$ cat config.mk
export PLATFORM = asap7
export DESIGN_NAME = counter_arbiter
export DESIGN_NICKNAME = d
export VERILOG_FILES = /design/src/rtl/counter_arb_pkg.sv /design/src/rtl/counter_arbiter_rr_pick.sv /design/src/rtl/counter_arbiter.sv
export SDC_FILE = /design/constraint.sdc
export NUM_CORES = 1
export LEC_CHECK = 0
export BUFFER_PORTS_ARGS = -buffer_cell BUFx4_ASAP7_75t_R
export CORE_AREA = 1 1 7.3 7.5
export CORNER = BC
export DETAILED_ROUTE_END_ITERATION = 10
export DIE_AREA = 0 0 8.3 8.5
export GPL_TIMING_DRIVEN = 1
export PLACE_DENSITY = 0.73
export SYNTH_ARGS = -nofsm -noshare
export SYNTH_HDL_FRONTEND = slang
export SYNTH_HIERARCHICAL = 1
export SYNTH_MINIMUM_KEEP_SIZE = 0
export SYNTH_SLANG_ARGS = --single-unit
$ cat constraint.sdc
# times in ps, capacitances in fF
create_clock -name clk -period 275 [get_ports clk]
set_input_delay 41.25 -clock clk [delete_from_list [all_inputs] [get_ports clk]]
set_output_delay 41.25 -clock clk [all_outputs]
set_load 1 [all_outputs]
$ cat src/rtl/counter_arb_pkg.sv
// Shared state encodings, beat-counter width and pointer helper for counter_arbiter.
package counter_arb_pkg;

  typedef enum logic [1:0] {
    S_IDLE    = 2'd0,
    S_GRANT   = 2'd1,
    S_RUN     = 2'd2,
    S_RELEASE = 2'd3
  } state_t;

  localparam int BW = 4;

  // Next round-robin start position after index i, wrapping at n.
  function automatic logic [2:0] wrap_inc(input logic [2:0] i, input int n);
    logic [3:0] s;
    s = {1'b0, i} + 4'd1;
    return (int'(s) >= n) ? 3'd0 : s[2:0];
  endfunction

endpackage

$ cat src/rtl/counter_arbiter_rr_pick.sv
// Combinational round-robin picker: first set request at or above ptr, wrapping.
module rr_pick #(
  parameter int NREQ = 4
) (
  input  logic [NREQ-1:0] req,
  input  logic [2:0]      ptr,
  output logic [NREQ-1:0] pick,
  output logic [2:0]      idx,
  output logic            valid
);

  logic [7:0]      req_pad;
  logic [2:0]      cand [NREQ];
  logic [NREQ-1:0] hit;

  assign req_pad = 8'(req);

  genvar gi;
  generate
    for (gi = 0; gi < NREQ; gi++) begin : g_cand
      logic [3:0] sum;
      assign sum      = {1'b0, ptr} + 4'(gi);
      assign cand[gi] = (sum >= 4'(NREQ)) ? 3'(sum - 4'(NREQ)) : sum[2:0];
      assign hit[gi]  = req_pad[cand[gi]];
    end
  endgenerate

  // Walk offsets from farthest to nearest so the nearest hit wins.
  always_comb begin
    idx   = 3'd0;
    valid = 1'b0;
    for (int k = NREQ - 1; k >= 0; k--) begin
      if (hit[k]) begin
        idx   = cand[k];
        valid = 1'b1;
      end
    end
    pick = valid ? (NREQ'(1'b1) << idx) : '0;
  end

endmodule

$ cat src/rtl/counter_arbiter.sv
// Round-robin arbiter granting a shared counter's count-enable in bursts of BURST beats.
// Optional COUNTER_ARB_LOCK_EN adds a lock input that extends the owner's burst.
module counter_arbiter
  import counter_arb_pkg::*;
#(
  parameter int NREQ  = 4,
  parameter int BURST = 3,
  parameter int CW    = 2
) (
  input  logic            clk,
  input  logic            rst,
  input  logic [NREQ-1:0] req,
  output logic [NREQ-1:0] gnt,
  output logic [2:0]      owner,
  output logic            cnt_x,
  input  logic [CW-1:0]   cnt_z,
  output logic [CW-1:0]   z_snap,
  output logic            burst_done
`ifdef COUNTER_ARB_LOCK_EN
  ,
  input  logic            lock
`endif
);

  state_t          state_reg, state_next;
  logic [BW-1:0]   beat_reg, beat_next;
  logic [2:0]      ptr_reg, ptr_next;
  logic [2:0]      idx_reg, idx_next;

  logic [NREQ-1:0] gnt_reg, gnt_next;
  logic [2:0]      owner_reg, owner_next;
  logic            cnt_x_reg, cnt_x_next;
  logic [CW-1:0]   z_snap_reg, z_snap_next;
  logic            burst_done_reg, burst_done_next;

  logic [NREQ-1:0] pick_w;
  logic [2:0]      pick_idx;
  logic            pick_valid;
  logic [7:0]      req_pad;
  logic            req_own;
  logic            last_beat;
  logic            lock_w;
  logic            holding;

  rr_pick #(.NREQ(NREQ)) u_pick (
    .req   (req),
    .ptr   (ptr_reg),
    .pick  (pick_w),
    .idx   (pick_idx),
    .valid (pick_valid)
  );

  assign req_pad   = 8'(req);
  assign req_own   = req_pad[idx_reg];
  assign last_beat = (beat_reg == BW'(BURST - 1));

`ifdef COUNTER_ARB_LOCK_EN
  assign lock_w = lock;
`else
  assign lock_w = 1'b0;
`endif

  always_comb begin
    state_next = state_reg;
    beat_next  = beat_reg;
    ptr_next   = ptr_reg;
    idx_next   = idx_reg;
    case (state_reg)
      S_IDLE: begin
        if (pick_valid) begin
          idx_next   = pick_idx;
          state_next = S_GRANT;
        end
      end
      S_GRANT: begin
        beat_next  = '0;
        state_next = req_own ? S_RUN : S_RELEASE;
      end
      S_RUN: begin
        // A dropped request aborts the burst even while locked.
        if (!req_own) begin
          state_next = S_RELEASE;
        end else if (last_beat) begin
          if (lock_w) beat_next = '0;
          else        state_next = S_RELEASE;
        end else begin
          beat_next = beat_reg + BW'(1);
        end
      end
      S_RELEASE: begin
        ptr_next   = wrap_inc(idx_reg, NREQ);
        beat_next  = '0;
        state_next = S_IDLE;
      end
      default: state_next = S_IDLE;
    endcase
  end

  // Outputs are registered copies of what the next state implies.
  always_comb begin
    holding         = (state_next == S_GRANT) || (state_next == S_RUN);
    gnt_next        = holding ? (NREQ'(1'b1) << idx_next) : '0;
    owner_next      = holding ? idx_next : 3'd0;
    cnt_x_next      = (state_next == S_RUN);
    burst_done_next = (state_next == S_RELEASE);
    z_snap_next     = (state_reg == S_RELEASE) ? cnt_z : z_snap_reg;
  end

  always_ff @(posedge clk) begin
    if (!rst) begin
      state_reg      <= S_IDLE;
      beat_reg       <= '0;
      ptr_reg        <= 3'd0;
      idx_reg        <= 3'd0;
      gnt_reg        <= '0;
      owner_reg      <= 3'd0;
      cnt_x_reg      <= 1'b0;
      z_snap_reg     <= '0;
      burst_done_reg <= 1'b0;
    end else begin
      state_reg      <= state_next;
      beat_reg       <= beat_next;
      ptr_reg        <= ptr_next;
      idx_reg        <= idx_next;
      gnt_reg        <= gnt_next;
      owner_reg      <= owner_next;
      cnt_x_reg      <= cnt_x_next;
      z_snap_reg     <= z_snap_next;
      burst_done_reg <= burst_done_next;
    end
  end

  assign gnt        = gnt_reg;
  assign owner      = owner_reg;
  assign cnt_x      = cnt_x_reg;
  assign z_snap     = z_snap_reg;
  assign burst_done = burst_done_reg;

endmodule

==> results.tsv, run 1 <==
stage	metric	value	unit
status	status	finished, final reports clean	
worst_setup_path	Startpoint Class	flop	
worst_setup_path	Buf+Inv Stages, Crit Path	3	
global_routing	total gr overflow	0	
worst_setup_path	CP max-delay cell	DFFHQNx1	
worst_setup_path	critical-path cell list	INVx1 -> INVx5 -> AND3x1 -> OR4x2 -> AOI21x1 -> NAND2x1 -> AND3x4 -> AO21x2 -> INVx1 -> AND4x2	
power_and_ir_drop	Static Leak	0.01407	uW
power_and_ir_drop	Cell Pwr Density	21710	nW/um^2
clocking	CTS Buffer Depth	2	
clocking	clk slew on worst S/H paths	27	ps
floorplan	DIE WIDTH	8.300	um
floorplan	Core Rows	23	
worst_setup_path	crit-path max FO	11	
final_layout	Net count, final	184	
power_and_ir_drop	Peak VDD IR	5.504	mV
routing	number of vias per cell	5.873	
floorplan	die area	70.55	sq um
clocking	CTS tree	built	
routing	via count	1298	
timing	Max Slew Vio Count	0	
placed_design	RD Place Congestion	0.4696	
worst_setup_path	Most common cell on crit path	INVx1	
routing	final antenna-violating net count	0	
clocking	# clock sinks	22	
synth	Mapped Area	19.49	sq um
worst_setup_path	crit path kind	flop to flop	
worst_setup_path	CP peak stage delay	38	ps
timing	final hold violations	0	
synth	Ys Warns	33	
floorplan	Initial Utilization	0.5011	
routing	drt initial violations	38	
clocking	H-tree Lvls	1	
final_layout	post-route insts no fill	221	
routing	Routed WL	291	um
worst_setup_path	crit end category	flop	
timing	final critical-path required period	256.7	ps
final_layout	share of cells above drive strength 1	0.4229	
worst_setup_path	WP data arrival	284	ps
worst_setup_path	WP data required	303	ps
timing	maximum clock rate	3896	MHz
clocking	Clk Latency, worst-skew pair	36	ps
placed_design	Post-Place Cells	217	
clocking	CTS Root Cell	BUFx2	
global_routing	total track usage	0.05534	
routing	DRC viols	0	
timing	Setup Skew	3.089	ps
placed_design	placed wire-length estimate	234.1	um
clocking	Post-CTS Setup Bufs	0	
placed_design	Port Buffers	18	
timing	Fin Setup TNS	0	ps
synth	synthesized net count	168	
timing	Worst Tran Pin Value	75.59	ps
routing	drt wl/cell	1.317	um
routing	drt pass-1 iters	3	
timing	Slew headroom	0.7638	
floorplan	die height	8.500	um
final_layout	diode count	0	
worst_setup_path	CP top delay family	simple AND/OR/NAND/NOR gates	
timing	period utilization	0.9334	
run	max_cap viols	0	
global_routing	largest net degree at the start of global routing	15	
synth	Gate Count Post-Synth	160	
synth	Post-Syn Area per Cell	0.1218	sq um
floorplan	IO Pins	19	
clocking	CTS Buf Count	3	
timing	Setup violations, final	0	
final_layout	Area growth, synth to finish	12.72	%
final_layout	fillers	202	
global_routing	global-route wire length before repair	499	um
hold_path	worst min-delay path class	input pin to flop	
timing	unrepaired setup endpoints after global routing	false	
worst_setup_path	r2r setup slk	18	ps
global_routing	number of global-route vias before repair	1159	
floorplan	CORE AREA	38.90	sq um
clocking	post-cts resize count	0	
clocking	hold_buf cts	0	
## metrics by stage
| step | hold slack [ps] | instance area (sq um) | utilization | worst slack, ps | total power [uW] |
|---|---|---|---|---|---|
| 2_1_floorplan | 45.67 | 19.49 | - | 33.77 | 407.9 |
| 3_3_place_gp | 46.92 | 21.68 | 0.5573 | 21.55 | 424.7 |
| 3_5_place_dp | 47.62 | 21.68 | 0.5573 | 19.61 | 428.0 |
| 4_1_cts | 27.44 | 21.97 | 0.5648 | 19.85 | 479.2 |
| 5_1_grt | 27.40 | 21.97 | 0.5648 | 11.48 | 493.9 |
| 6_report | 29.12 | 21.97 | 0.5648 | 18.30 | 477.1 |
## worst paths after layout
check | startpoint | end | cells past startpoint
setup / recovery | ptr_reg[1] | gnt[2] | 10
hold / removal | rst | cnt_x | 2
setup reg to reg | ptr_reg[1] | gnt[2] | 10
hold reg to reg | beat_reg[3] | beat_reg[3] | 2
## cell usage in the layout (no fill, tap or decap), types with 4 or more instances in the layout
cell and n:
AND2x2 20, AND3x1 8, AND4x2 4, AO21x1 13
AOI21x1 5, BUFx4 18, DFFHQNx1 22, INVx1 24
NAND2x1 7, NOR2x1 5, OA211x2 5, OR2x2 4
## routing by layer
layer,GRT usage,wire (um),vias to the layer above,share of wire
M7,0,0,-,0
M6,0,0,0,0
M5,0.02755,12,0,0.041
M4,0.01608,19,8,0.065
M3,0.1108,141,48,0.48
M2,0.1161,117,684,0.40
M1,-,-,558,-
## report_power, final
group | leakage, uW | total (uW) | internal (uW) | switching, uW
Sequential | 0.00360 | 193 | 167 | 25.8
Clock | 0.000179 | 55.2 | 17.0 | 38.2
Combinational | 0.0103 | 229 | 117 | 112
## cell type report
type	count	area (sq um)	area share
clock buffer	3	0.2187	0.009954
clock inverter	1	0.07290	0.003318
inverter	29	1.473	0.06702
multi-input combinational	100	10.53	0.4791
sequential	22	6.415	0.2920
tap	46	1.341	0.06105
tie	2	0.08748	0.003981
timing repair buffer	18	1.837	0.08361
Power figures use the tool's default switching activity.
==> run 2: changes to the inputs <==
--- a/config.mk
+++ b/config.mk
@@ -5,7 +5,7 @@
 export SDC_FILE = /design/constraint.sdc
 export NUM_CORES = 1
 export LEC_CHECK = 0
-export BUFFER_PORTS_ARGS = -buffer_cell BUFx4_ASAP7_75t_R
+export BUFFER_PORTS_ARGS = -buffer_cell BUFx2_ASAP7_75t_R
 export CORE_AREA = 1 1 7.3 7.5
 export CORNER = BC
 export DETAILED_ROUTE_END_ITERATION = 10
==> constraint.sdc (replaced) <==
# times in ps, capacitances in fF
create_clock -name clk -period 320 [get_ports clk]
set_input_delay 48 -clock clk [delete_from_list [all_inputs] [get_ports clk]]
set_output_delay 48 -clock clk [all_outputs]
set_load 1 [all_outputs]
==> results.tsv, run 2 (synthesis results as in run 1) <==
stage	metric	value	unit
worst_setup_path	crit end category	flop	
status	status	finished, final reports clean	
clocking	H-tree Lvls	1	
floorplan	die area	70.55	sq um
clocking	clk slew on worst S/H paths	27	ps
timing	Max Slew Vio Count	0	
timing	Setup Skew	3.309	ps
power_and_ir_drop	Static Leak	0.01346	uW
timing	final critical-path required period	256.9	ps
worst_setup_path	CP peak stage delay	38	ps
routing	Routed WL	296	um
routing	drt wl/cell	1.339	um
floorplan	Initial Utilization	0.5011	
final_layout	diode count	0	
global_routing	number of global-route vias before repair	1198	
final_layout	Final Cell Area	21.45	sq um
final_layout	most common cell after layout, fill and taps aside	INVx1	
worst_setup_path	critical-path cell list	INVx1 -> INVx5 -> AND3x1 -> OR4x2 -> AOI21x1 -> NAND2x1 -> AND3x4 -> AO21x2 -> INVx1 -> AND4x2	
global_routing	global-route wire length before repair	504	um
timing	Slew headroom	0.7608	
routing	M4 wire length	24	um
timing	period utilization	0.8028	
routing	drt initial violations	17	
timing	final hold violations	0	
worst_setup_path	WP data required	348	ps
clocking	Clk Latency, worst-skew pair	35	ps
worst_setup_path	WP data arrival	285	ps
clocking	CTS Buf Count	3	
floorplan	IO Pins	19	
worst_setup_path	Buf+Inv Stages, Crit Path	3	
routing	via count	1283	
clocking	CTS Root Cell	BUFx2	
power_and_ir_drop	Cell Pwr Density	18670	nW/um^2
final_layout	Net count, final	184	
placed_design	Setup WS pre-CTS	63.53	ps
timing	Setup violations, final	0	
worst_setup_path	Startpoint Class	flop	
run	max_cap viols	0	
clocking	hold_buf cts	0	
timing	Worst Tran Pin Value	76.53	ps
worst_setup_path	Most common cell on crit path	INVx1	
final_layout	share of cells above drive strength 1	0.4229	
global_routing	total gr overflow	0	
clocking	CTS tree	built	
hold_path	worst min-delay path class	input pin to flop	
clocking	# clock sinks	22	
clocking	CTS Buffer Depth	2	
worst_setup_path	crit path kind	flop to flop	
placed_design	dpl cell area	21.16	sq um
final_layout	fillers	204	
worst_setup_path	CP top delay family	simple AND/OR/NAND/NOR gates	
final_layout	most frequent cells in the layout	INVx1 (24), DFFHQNx1 (22), BUFx2 (21)	
clocking	post-cts resize count	0	
power_and_ir_drop	Peak VDD IR	4.917	mV
global_routing	total track usage	0.05598	
floorplan	Core Rows	23	
global_routing	largest net degree at the start of global routing	15	
routing	M3 wire len	148	um
floorplan	DIE WIDTH	8.300	um
routing	final antenna-violating net count	0	
placed_design	Port Buffers	18	
clocking	Post-CTS Setup Bufs	0	
routing	drt pass-1 iters	2	
floorplan	die height	8.500	um
placed_design	placed wire-length estimate	238.2	um
placed_design	RD Place Congestion	0.4811	
worst_setup_path	crit-path max FO	11	
floorplan	CORE AREA	38.90	sq um
worst_setup_path	CP max-delay cell	DFFHQNx1	
timing	maximum clock rate	3893	MHz
routing	number of vias per cell	5.805	
timing	Final WS setup	63.11	ps
final_layout	Area growth, synth to finish	10.03	%
routing	wl on M2	115	um
timing	unrepaired setup endpoints after global routing	false	
timing	Fin Setup TNS	0	ps
routing	DRC viols	0	
[run 2: cell types whose count changed in the layout (fill, tap and decap cells not counted)]
cell,change
BUFx4,-18
BUFx2,+18
[run 2: area by class of cell]
cell class / count / area (sq um) / share of cell area
multi-input cells: 100 / 10.53 / 0.4908
flip-flops and latches: 22 / 6.415 / 0.2991
inverters: 29 / 1.473 / 0.06866
well taps: 46 / 1.341 / 0.06254
repair buffers: 18 / 1.312 / 0.06118
clock buffers: 3 / 0.2187 / 0.01020
tie cells: 2 / 0.08748 / 0.004079
clock inverters: 1 / 0.07290 / 0.003399
[run 2: metrics by stage]
step | util | hold WS [ps] | total power (uW) | std cells
6_report | 0.5513 | 37.56 | 400.5 | 221
3_5_place_dp | 0.5439 | 47.60 | 359.1 | 217
4_1_cts | 0.5513 | 36.14 | 402.2 | 221
2_1_floorplan | - | 45.67 | 350.6 | 160
5_1_grt | 0.5513 | 38.16 | 414.4 | 221
3_3_place_gp | 0.5439 | 46.84 | 355.8 | 217
[run 2: routing by layer]
| layer | vias up | share of wire | track usage |
|---|---|---|---|
| M2 | 669 | 0.39 | 0.1183 |
| M6 | 0 | 0 | 0 |
| M3 | 47 | 0.50 | 0.1175 |
| M5 | 0 | 0.024 | 0.01986 |
| M1 | 558 | - | - |
| M7 | - | 0 | 0 |
| M4 | 9 | 0.081 | 0.01608 |
[run 2: worst register-to-register path, stage by stage (launching register included)]
cell      delay (ps)
DFFHQNx1          38
INVx1             36
INVx5             16
AND3x1            17
OR4x2             37
AOI21x1           14
NAND2x1            8
AND3x4            25
AO21x2            23
INVx1             10
AND4x2            26
[run 2: power by group]
group          internal (uW)  switching (uW)  leakage [uW]
sequential               144            22.4       0.00360
clock                   14.6            32.0      0.000179
combinational           91.6            95.9       0.00968
[run 2: path summary, 6_finish.rpt]
check	slack, ps	end	cells after the start	from
min	38	cnt_x	2	rst
min reg2reg	49	beat_reg[3]	2	beat_reg[3]
max	63	gnt[1]	10	ptr_reg[1]
max reg2reg	63	gnt[1]	10	ptr_reg[1]
==> run 3: changes to the inputs <==
--- a/config.mk
+++ b/config.mk
@@ -6,12 +6,12 @@
 export NUM_CORES = 1
 export LEC_CHECK = 0
 export BUFFER_PORTS_ARGS = -buffer_cell BUFx2_ASAP7_75t_R
-export CORE_AREA = 1 1 7.3 7.5
+export CORE_AREA = 1 1 7.4 7.6
 export CORNER = BC
 export DETAILED_ROUTE_END_ITERATION = 10
-export DIE_AREA = 0 0 8.3 8.5
+export DIE_AREA = 0 0 8.4 8.6
 export GPL_TIMING_DRIVEN = 1
-export PLACE_DENSITY = 0.73
+export PLACE_DENSITY = 0.74
 export SYNTH_ARGS = -nofsm -noshare
 export SYNTH_HDL_FRONTEND = slang
 export SYNTH_HIERARCHICAL = 1
==> constraint.sdc (replaced) <==
# times in ps, capacitances in fF
create_clock -name clk -period 230 [get_ports clk]
set_input_delay 34.5 -clock clk [delete_from_list [all_inputs] [get_ports clk]]
set_output_delay 34.5 -clock clk [all_outputs]
set_load 1 [all_outputs]
==> results.tsv, run 3 (synthesis results as in run 1) <==
stage	metric	value	unit
worst_setup_path	worst r2r dst	gnt[0]	
worst_setup_path	crit end category	flop	
hold_path	worst min-delay path class	input pin to flop	
timing	unrepaired setup endpoints after global routing	true	
final_layout	fillers	212	
routing	final antenna-violating net count	0	
floorplan	Initial Utilization	0.4721	
power_and_ir_drop	Clock Power Share	0.117	
power_and_ir_drop	Net Sw Frac	0.3802	
power_and_ir_drop	Peak VDD IR	4.829	mV
placed_design	RD Place Congestion	0.4926	
worst_setup_path	crit-path max FO	7	
clocking	CTS Buffer Depth	2	
worst_setup_path	Startpoint Class	flop	
worst_setup_path	Critical Path Sink	gnt[0]	
run	max_cap viols	0	
floorplan	die height	8.600	um
timing	maximum clock rate	4305	MHz
power_and_ir_drop	Comb power frac	0.477	
timing	Final WS setup	-2.302	ps
power_and_ir_drop	Static Leak	0.01435	uW
final_layout	most common cell after layout, fill and taps aside	DFFHQNx1	
global_routing	largest net degree at the start of global routing	15	
status	status	finished, violations left	
clocking	# clock sinks	22	
worst_setup_path	WP data required	259	ps
final_layout	diode count	0	
final_layout	area occupied by multi-input gates	10.53	sq um
timing	final critical-path required period	232.3	ps
floorplan	DIE WIDTH	8.400	um
routing	Routed WL	319	um
clocking	CTS Root Cell	BUFx2	
clocking	Clk Latency, worst-skew pair	36	ps
routing	number of vias per cell	5.953	
power_and_ir_drop	Final Total Pwr	573.1	uW
power_and_ir_drop	Flop pwr share	0.405	
final_layout	Area growth, synth to finish	14.51	%
timing	final hold violations	0	
power_and_ir_drop	P_int	355.2	uW
routing	drt initial violations	20	
clocking	CTS tree	built	
timing	period utilization	1.010	
floorplan	die area	72.24	sq um
timing	Max Slew Vio Count	0	
worst_setup_path	crit path kind	flop to flop	
floorplan	IO Pins	19	
global_routing	total track usage	0.05745	
final_layout	share of cells above drive strength 1	0.4674	
worst_setup_path	launch point of the worst path	ptr_reg[1]	
timing	Slew headroom	0.7992	
global_routing	global-route wire length before repair	542	um
floorplan	Core Rows	24	
timing	Setup violations, final	3	
clocking	H-tree Lvls	1	
placed_design	Port Buffers	18	
final_layout	Seq. cell area	6.415	sq um
routing	drt wl/cell	1.375	um
placed_design	placed wire-length estimate	252.9	um
routing	DRC viols	0	
routing	drt pass-1 iters	2	
power_and_ir_drop	switching power total	217.9	uW
worst_setup_path	r2r setup slk	-2	ps
placed_design	dpl cell area	21.78	sq um
clocking	clk slew on worst S/H paths	28	ps
worst_setup_path	Reg2Reg Depth	10	
global_routing	total gr overflow	0	
final_layout	Final Cell Area	22.32	sq um
floorplan	CORE AREA	41.29	sq um
timing	Worst Tran Pin Value	64.27	ps
final_layout	most frequent cells in the layout	DFFHQNx1 (22), INVx1 (21), BUFx2 (21)	
worst_setup_path	R2R Path Start	ptr_reg[1]	
timing	Setup Skew	2.760	ps
routing	via count	1381	
clocking	CTS Buf Count	3	
placed_design	Setup WS pre-CTS	-6.624	ps
power_and_ir_drop	Cell Pwr Density	25670	nW/um^2
global_routing	number of global-route vias before repair	1359	
final_layout	Net count, final	193	
status	failing checks	negative setup slack	
worst_setup_path	WP data arrival	261	ps
run 3: changes by cell type in the layout (fill, tap and decap cells not counted), sizes merged:
cell  delta
BUF      +8
INV      +1
run 3: repair_timing:
item                                    4_1_cts  5_1_grt
hold buffers                                  0        0
setup buffers                                 1        1
endpoints found under the setup margin        4        4
resized for setup                             2        0
cloned                                        1        0
pin swaps                                     7        1
run 3: through the flow:
step	hold slack (ps)	cells	util	TNS, ps
floorplan	45.67	160	-	-18.15
global placement	47.17	225	0.5275	-9.472
detailed placement	48.84	225	0.5275	-23.26
CTS	20.36	231	0.5385	-0.9205
global route	19.42	232	0.5406	-24.12
finish	21.01	232	0.5406	-2.984
run 3: area by class of cell:
type                       instances  area share
tie                                2    0.003919
timing repair inverter             1    0.001960
clock inverter                     1    0.003266
sequential                        22      0.2874
clock buffer                       3    0.009798
timing repair buffer              26     0.09014
inverter                          29     0.06924
tap                               48     0.06270
multi-input combinational        100      0.4716
run 3: routing by layer:
layer | GRT usage | vias up | routed length (um) | part of all wire
M4 | 0.02189 | 18 | 22 | 0.069
M5 | 0.02103 | 0 | 13 | 0.041
M1 | - | 576 | - | -
M2 | 0.1147 | 728 | 118 | 0.37
M3 | 0.1201 | 59 | 165 | 0.52
M6 | 0 | 0 | 0 | 0
M7 | 0 | - | 0 | 0
run 3: worst min path at each step:
stage | from | endpoint | slack [ps] | cells after the start
after global placement | beat_reg[3] | beat_reg[3] | 47 | 2
after floorplan | beat_reg[3] | beat_reg[3] | 46 | 2
after global routing | rst | cnt_x | 19 | 2
final | rst | cnt_x | 21 | 2
after detailed placement | beat_reg[3] | beat_reg[3] | 49 | 2
after CTS | rst | cnt_x | 20 | 2
run 3: power groups by stage:
stage                     Sequential, uW  Combinational [uW]  Clock, uW
after global routing                 234                 285       73.8
after global placement               238                 267          0
after detailed placement             239                 271          0
after CTS                            233                 274       68.9
final                                232                 274       67.3
after floorplan                      221                 269          0
run 3: critical path, cell delays in order (launching register included):
cell	delay, ps
DFFHQNx1	48
INVx3	15
INVx5	8
AND3x1	12
OR4x2	37
AOI21x1	13
NAND2x1	8
AND3x4	22
AO21x2	24
INVx2	8
AND4x2	25
